File: src/rtl/pwm_breathe_multi.sv
// Multi-channel LED breathing engine: triangle-ramped duty per channel driving a shared
// PWM counter, with off / breathe / full-on / blink output modes.
module pwm_breathe_multi #(
  parameter int CHANNELS  = 4,
  parameter int PWM_WIDTH = 8,
  parameter int BASE_DIV  = 8
) (
  input  logic                clk,
  input  logic                rst_n,
  input  logic                enable,
  input  logic [1:0]          mode,
  input  logic [1:0]          speed_ctrl,
  output logic [CHANNELS-1:0] led_out,
  output logic                wave_done
);

  localparam int W  = PWM_WIDTH;
  localparam int NW = $clog2(BASE_DIV) + 1;
  localparam logic [W-1:0] MAX      = '1;
  localparam logic [W-1:0] CNT_LAST = MAX - 1'b1;

  logic [W-1:0]        pwm_cnt;
  logic [NW-1:0]       presc;
  logic [NW-1:0]       n_cur;
  logic [NW-1:0]       n_next;
  logic [W-1:0]        duty [CHANNELS];
  logic [CHANNELS-1:0] dir;
  logic                period_end;
  logic                step_tick;

  function automatic logic [NW-1:0] interval(input logic [1:0] sel);
    logic [NW-1:0] v;
    v = NW'(BASE_DIV) >> sel;
    return (v == '0) ? NW'(1) : v;
  endfunction

  always_comb begin
    n_next     = interval(speed_ctrl);
    period_end = (pwm_cnt == CNT_LAST);
    step_tick  = enable && period_end && (presc == n_cur - NW'(1));
  end

  always_ff @(posedge clk) begin
    if (!rst_n) begin
      pwm_cnt   <= '0;
      presc     <= '0;
      n_cur     <= n_next;
      led_out   <= '0;
      wave_done <= 1'b0;
      for (int i = 0; i < CHANNELS; i++) begin
        duty[i] <= W'((i * (2 ** W)) / CHANNELS);
        dir[i]  <= 1'b1;
      end
    end else if (!enable) begin
      led_out   <= '0;
      wave_done <= 1'b0;
    end else begin
      pwm_cnt <= period_end ? '0 : pwm_cnt + 1'b1;
      if (period_end)
        presc <= step_tick ? '0 : presc + 1'b1;
      // speed is only re-sampled at a step boundary so a change never cuts an interval short
      if (step_tick)
        n_cur <= n_next;

      for (int i = 0; i < CHANNELS; i++) begin
        case (mode)
          2'b00:   led_out[i] <= 1'b0;
          2'b01:   led_out[i] <= (pwm_cnt < duty[i]);
          2'b10:   led_out[i] <= 1'b1;
          default: led_out[i] <= dir[i];
        endcase

        if (step_tick) begin
          if (dir[i]) begin
            if (duty[i] == MAX) begin
              dir[i]  <= 1'b0;
              duty[i] <= MAX - 1'b1;
            end else begin
              duty[i] <= duty[i] + 1'b1;
            end
          end else begin
            if (duty[i] == '0) begin
              dir[i]  <= 1'b1;
              duty[i] <= W'(1);
            end else begin
              duty[i] <= duty[i] - 1'b1;
            end
          end
        end
      end

      wave_done <= step_tick && !dir[0] && (duty[0] == W'(1));
    end
  end

endmodule

File: config.mk
export PLATFORM = ihp-sg13g2
export DESIGN_NAME = pwm_breathe_multi
export DESIGN_NICKNAME = d
export VERILOG_FILES = /design/src/rtl/pwm_breathe_multi.sv
export SDC_FILE = /design/constraint.sdc
export NUM_CORES = 1
export LEC_CHECK = 0
export BUFFER_PORTS_ARGS = -buffer_cell sg13g2_buf_2
export CORE_MARGIN = 24
export CORE_UTILIZATION = 30
export CTS_CLUSTER_DIAMETER = 150
export DETAILED_ROUTE_END_ITERATION = 6
export PLACE_DENSITY = 0.47
export SLEW_MARGIN = 20
export SYNTH_ARGS = -nofsm -noshare
export SYNTH_HDL_FRONTEND = slang
export SYNTH_SLANG_ARGS = --single-unit
File: constraint.sdc
create_clock -name clk -period 1.86 [get_ports clk]
set_input_delay 0.279 -clock clk [delete_from_list [all_inputs] [get_ports clk]]
set_output_delay 0.279 -clock clk [all_outputs]
set_load 0.03 [all_outputs]
Yosys cells after proc, flatten, opt, wreduce, memory -nomap -nowiden. Memories as Yosys holds them, arrays and structs flattened. Cells that the tools add are included.

Register bits after elaboration: 25. RAM bits: 32. Bits of input ports: 7. Output and inout bits: 5. Logic and storage cells: 192. Memories: 1.

Add/subtract/negate cells: 11. $lt $le $gt $ge: 4. Equality and inequality tests: 11. Shift-type cells: 1. Multiplexer cells: 127. Bitwise operators: 16. Reduce and logical (&&, ||, !) cells: 15.

Memories: duty (depth 4, width 8, read ports 4, clocked after memory_dff 0, write ports 4, line 26) `logic [W-1:0] duty [CHANNELS];`.

Operator list (number): 8-bit two-way mux (17); 1-bit two-way mux (101); 8-bit by 1-bit adder with 8-bit output, second input constant (5); 8-bit equality test, second input constant (5); 8-bit logical NOT (4); 8-bit < comparator (4); 8-bit by 1-bit subtractor with 8-bit output, second input constant (4); 4-bit two-way mux (5); 1-bit bitwise OR (16); 1-bit case mux with 3 select lines (4); 8-bit by 1-bit equality test with 1-bit output, second input constant (1); 2-bit AND reduction (4); 4-bit by 1-bit adder with 4-bit output, second input constant (1); 4-bit equality test (1); 1-bit logical AND (4); 4-bit logical NOT (1); 2-bit by 1-bit inequality test with 1-bit output, second input constant (2); 4-bit by 2-bit >> shifter with 4-bit output, first input constant (1); 4-bit by 1-bit subtractor with 4-bit output, second input constant (1); 2-bit by 1-bit equality test with 1-bit output, second input constant (1); 2-bit equality test, second input constant (1); 2-bit logical NOT (1); 1-bit logical NOT (1).

Logic depth before layout (Yosys ltp). Gate-level depths: netlist of the first run.

Word-level depth: 11. Gate-level depth with buffers: 11. Depth with buffers taken out: 7.

Worst setup path after synthesis of the first run. Ideal clock, no wire load.

Kind: input to register. Start point: input enable. End point: memory duty[0][20] (netlist name). Library setup time: 0.119 ns. Arrival: 1.236 ns. Data required time: 1.741 ns. Path slack: 0.505 ns. Cell stages on the path: 10. Path buffers: 3. Cells stage by stage: buf_2 -> nand2_1 -> nor4_2 -> nand2_2 -> nand2b_2 -> buf_8 -> buf_16 -> o21ai_1 -> o21ai_1 -> a21o_1.

RTL lines: start, declared (line 10) `input logic enable,`; end, declared (line 26).

==> metrics.cfg, run 1 <==
[status]
status=finished, violations left
violations=fanout limit

[worst_setup_path]
reg2reg_from=pwm_cnt[5]$_SDFFE_PN0P_
critPathArrivalTime_ns=1.82
endpoint_kind=flop
crit_slowest_cell=dfrbpq_1
timing.rr.end=duty[0][23]$_SDFFCE_PN1P_
start_kind=flop
critical_path_class=flop to flop
rr_worst_depth=10
path_delay_family=simple AND/OR/NAND/NOR gates
path_buf_inv=3
worstPathCellList=nand4_1 -> nor4_2 -> nand2_2 -> nor2b_2 -> buf_2 -> buf_1 -> buf_1 -> nand2_1 -> a21oi_1 -> o21ai_1
reg2reg_slack_ns=0.22
cp.required_ns=2.03
slowest_delay_ns=0.26
worstPathMaxFanout=7
crit_path_frequent_cell=buf_1

[min_path]
hp-class=input pin to flop
hp-start=speed_ctrl[0]
whs_path_depth=3
hold_path_end=n_cur[0]$_DFFE_PP_

[floorplanning]
io_pins=12
die_width_um=211
num_rows=42
start_util_pct=30.8
core_mm2=0.0258
tap_cells=0
die_h_um=211
die_area_mm2=0.0445

[cts]
insertion_delay_ns=0.30
cts_resized=0
cts_tree=done
clockRootBuffer=buf_8
hold_buffers=0
h-tree-depth=4
clk_pin_slew_ns=0.03
clockBufferDepth=2
clkSinkCount=57
postCtsSetupRepairBufs=0
numCtsBuffers=17

[power]
leakagePower_nw=1080
ir_drop_mv=20.7
power_per_cell_area_mw_per_mm2=397
total_power_mw=3.58

[place]
dp_slack_ns=0.226
portBuffers=11
gp_congestion=0.464
dp_hpwl_um=12100
dp_cells=656

[routing]
via_count=4152
routed_wl_um=15900
via_per_inst=6.11
firstDrtPassIters=4
drt-initial-drc-count=237
wl_metal3_um=7230
drtAntennaViolNets=0
wire_per_inst_um=23.4
route.detailed.drc=0
wl_metal4_um=491
wl_metal2_um=8190

[finish]
multi_input_area_mm2=0.00437
drive_gt1_share_pct=6.47
finalNetCount=682
filler_cell_count=1733
antennaDiodeCount=0
final-seq-area_mm2=0.00279
final_cell_count_no_fill=680
area_growth_pct=13.3

[global_route]
grt_use_total_pct=4.92
antenna_found_initial=0
grt_max_degree=17
grt_pass1_wl_um=25400
grt_remaining_overflow=0
grt_pass1_vias=4086

[timing]
setup_viol=0
relSlewSlack_pct=88.1
slew_violations=0
drv_fanout=1
fmax_mhz=609
finalClockSkew_ns=0.00464
setup_ws_ns=0.218
hold_viol_final=0
post-route-period-util_pct=88.3
period_needed_ns=1.64
tightest_slew_ns=0.299
rsz0062_at_grt=false
tns_ns=0

[synthesis]
ys_types=36
synth_cells=592
synth-seq-cells=57
synth_warnings=1
avgSynthCellArea_um2=13.5
synth_area_mm2=0.00797
yosysSeqAreaShare_pct=35.1

[run]
maxCapViolCount=0

[Yosys cell counts]
cell	n	area share, %
tiehi	1	0.091
or4_1	1	0.18
a22oi_1	14	1.9
nor4_1	4	0.55
nor3_1	22	2.5
nand3_1	30	3.4
a21o_1	8	1.3
or2_1	10	1.1
buf_16	1	0.57
and4_1	4	0.73
or3_1	1	0.16
nand2b_2	2	0.36
inv_1	24	1.6
nor2b_1	24	2.7
mux2_1	5	1.1
a221oi_1	8	1.5
dfrbpq_1	57	35
a21oi_1	56	6.4
nand2_1	44	4.0
o21ai_1	78	8.9
nand2b_1	25	2.8
nand4_1	11	1.5
and3_1	9	1.4
nand2_2	3	0.41
xor2_1	5	0.91
buf_2	12	1.4
nor2b_2	1	0.16
nand3b_1	2	0.32
nor2_2	2	0.27
and2_1	15	1.7
buf_1	33	3.0
xnor2_1	16	2.9
nor2_1	46	4.2
nor4_2	5	1.4
buf_8	9	2.7
buf_4	4	0.73
[per-stage QoR]
step | cell area, um^2 | utilization, % | hold WS (ns)
final | 9020 | 34.9 | 0.171
after global routing | 9020 | 34.9 | 0.144
after CTS | 9020 | 34.9 | 0.144
after detailed placement | 8230 | 31.9 | 0.297
after global placement | 8230 | 31.9 | 0.294
after floorplan | 8370 | - | 0.272
[placed cells by master (no fill, tap or decap), types with 22 or more instances in the layout]
master	instances
a21oi_1	56
buf_1	53
dfrbpq_1	57
inv_1	31
nand2_1	44
nand2b_1	25
nand3_1	30
nor2_1	46
nor2b_1	24
nor3_1	22
o21ai_1	78
tiehi	57
[state kept, by name, indices dropped and copies added, names as in the netlist]
register,cells
dir,4
duty,32
led_out,4
n_cur,4
presc,4
pwm_cnt,8
wave_done,1
[area by class of cell]
cell class / instances / area share (%)
Inverter: 24 / 1.45
Sequential cell: 57 / 31.0
Multi-Input combinational cell: 451 / 48.5
Clock buffer: 17 / 8.31
Timing Repair Buffer: 67 / 5.83
Clock inverter: 7 / 0.422
Tie cell: 57 / 4.59
[logic make-up (layout without fill, tap and decap cells)]
kind of cell | Yosys count | in the layout | share of synthesized area (%)
AO/OA/AOI/OAI | 164 | 164 | 19.9
XOR/XNOR | 21 | 21 | 3.83
buffers and inverters | 83 | 115 | 9.98
flip-flops | 57 | 57 | 35.1
multiplexers | 5 | 5 | 1.14
other | 1 | 57 | 0.0911
AND/OR/NAND/NOR | 261 | 261 | 30.0
[per-layer routing]
| metal | vias to the layer above | part of all wire, % | global-route usage (%) |
|---|---|---|---|
| Metal1 | 2193 | - | - |
| Metal2 | 1863 | 51 | 11.8 |
| Metal3 | 96 | 45 | 8.14 |
| Metal4 | 0 | 3.1 | 0.127 |
| Metal5 | - | 0 | 0 |
[worst max-delay path by stage]
stage                                  from                        end  slack [ns]  cells after the start
floorplan                            enable  duty[0][20]$_SDFFCE_PN0P_        0.50                     10
finish              pwm_cnt[5]$_SDFFE_PN0P_  duty[0][23]$_SDFFCE_PN1P_        0.22                     10
global route        pwm_cnt[5]$_SDFFE_PN0P_  duty[0][23]$_SDFFCE_PN1P_        0.08                     10
CTS                 pwm_cnt[5]$_SDFFE_PN0P_  duty[0][23]$_SDFFCE_PN1P_        0.21                     10
global placement    pwm_cnt[5]$_SDFFE_PN0P_  duty[0][23]$_SDFFCE_PN1P_        0.28                     10
detailed placement  pwm_cnt[5]$_SDFFE_PN0P_  duty[0][23]$_SDFFCE_PN1P_        0.23                     10
[power breakdown]
part	total [mW]	internal, mW	switching (mW)
sequential	1.67	1.66	0.00983
clock	1.80	1.30	0.506
combinational	0.112	0.0377	0.0748
[worst register-to-register path: stages, from the launching register on]
cell and delay (ns):
dfrbpq_1 0.26, nand4_1 0.22, nor4_2 0.22, nand2_2 0.09
nor2b_2 0.08, buf_2 0.14, buf_1 0.17, buf_1 0.13
nand2_1 0.06, a21oi_1 0.09, o21ai_1 0.06
Note: power is estimated with default switching activity, not from simulation.
==> run 2, diff against run 1 <==
PLACE_DENSITY = 0.49   (was 0.47)
==> metrics.cfg, run 2 (synthesis results as in run 1) <==
[cts]
h-tree-depth=4
cts_tree=done
clk_pin_slew_ns=0.03
cts_resized=0
numCtsBuffers=17
clockRootBuffer=buf_8
clkSinkCount=57
insertion_delay_ns=0.30
hold_buffers=0
clockBufferDepth=2
postCtsSetupRepairBufs=0

[power]
total_power_mw=3.57
ir_drop_mv=3.20
leakagePower_nw=1090
power_per_cell_area_mw_per_mm2=397

[worst_setup_path]
slowest_delay_ns=0.26
worstPathMaxFanout=8
crit_slowest_cell=nor4_2
cp.required_ns=2.04
critPathArrivalTime_ns=1.81
worstPathCellList=nand4_1 -> nor4_2 -> nand2_2 -> nor2b_2 -> buf_1 -> buf_1 -> a21oi_1 -> o21ai_1 -> or2_1
critical_path_class=flop to flop
endpoint_kind=flop
crit_path_frequent_cell=buf_1
start_kind=flop

[global_route]
grt_pass1_vias=4135
grt_use_total_pct=4.86
grt_pass1_wl_um=25200
grt_max_degree=17
antenna_found_initial=0
grt_remaining_overflow=0

[routing]
wl_metal4_um=616
route.detailed.drc=0
drt-initial-drc-count=326
via_per_inst=6.09
via_count=4126
firstDrtPassIters=4
drtAntennaViolNets=0
wl_metal2_um=7960
wire_per_inst_um=22.9
routed_wl_um=15500
wl_metal3_um=6950

[timing]
post-route-period-util_pct=87.4
rsz0062_at_grt=false
slew_violations=0
tightest_slew_ns=0.326
fmax_mhz=615
drv_fanout=1
hold_viol_final=0
relSlewSlack_pct=87.0
tns_ns=0
setup_ws_ns=0.235
period_needed_ns=1.63
setup_viol=0
finalClockSkew_ns=0.00475

[floorplanning]
tap_cells=0
num_rows=42
die_width_um=211
start_util_pct=30.8
die_area_mm2=0.0445
die_h_um=211
io_pins=12
core_mm2=0.0258

[finish]
finalNetCount=680
area_growth_pct=13.1
final_cell_count_no_fill=678
regMostFlops=duty
antennaDiodeCount=0
layout_commonest_cell=o21ai_1
most-common-layout-cells=o21ai_1, dfrbpq_1, tiehi
post-route-util_pct=34.9
drive_gt1_share_pct=6.34
largest_reg_flops=32
top_regs=duty x32, pwm_cnt x8

[status]
violations=fanout limit
status=finished, violations left

[run]
maxCapViolCount=0

[place]
dp_cells=654
dp_hpwl_um=11900
portBuffers=11
dp_slack_ns=0.218
gp_congestion=0.458

[min_path]
hp-class=input pin to flop

run 2: cell types whose count changed in the layout (fill, tap and decap cells not counted), sizes merged:
cell	before	now
buf	84	82
run 2: layout make-up:
cell class,instances,area [um^2]
timing repair buffer,65,510
clock buffer,17,749
tie,57,414
sequential,57,2790
clock inverter,7,38.1
fill,1710,16800
multi-input combinational,451,4370
inverter,24,131
run 2: per-layer routing:
layer / vias to the layer above / part of all wire [%] / global-route usage [%]
Metal1: 2200 / - / -
Metal3: 88 / 45 / 8.04
Metal2: 1838 / 51 / 11.8
Metal5: - / 0 / 0
Metal4: 0 / 4.0 / 0
run 2: critical path: cells and delay by family (launching register included):
family | cells | cell delay, ns
AO/OA/AOI/OAI | 2 | 0.19
buffers and inverters | 2 | 0.37
flip-flops | 1 | 0.18
AND/OR/NAND/NOR | 5 | 0.77
run 2: per-stage QoR:
stage / instance area, um^2 / hold slack (ns)
3_5_place_dp: 8220 / 0.301
3_3_place_gp: 8220 / 0.292
2_1_floorplan: 8370 / 0.272
6_report: 9000 / 0.171
5_1_grt: 9000 / 0.167
4_1_cts: 9000 / 0.155
run 2: power breakdown:
part | total, mW | switching [mW] | internal [mW]
Combinational | 0.113 | 0.0755 | 0.0377
Clock | 1.79 | 0.497 | 1.30
Sequential | 1.66 | 0.00783 | 1.66
Total | 3.57 | 0.580 | 2.99
run 2: worst paths after layout:
check	depth (start not counted)	to	slack (ns)	from
worst min register to register	2	n_cur[2]$_DFFE_PP_	0.30	n_cur[2]$_DFFE_PP_
worst min-delay path	3	n_cur[0]$_DFFE_PP_	0.17	speed_ctrl[0]
worst max register to register	9	duty[0][30]$_DFFE_PP_	0.23	pwm_cnt[5]$_SDFFE_PN0P_
worst max-delay path	9	duty[0][30]$_DFFE_PP_	0.23	pwm_cnt[5]$_SDFFE_PN0P_
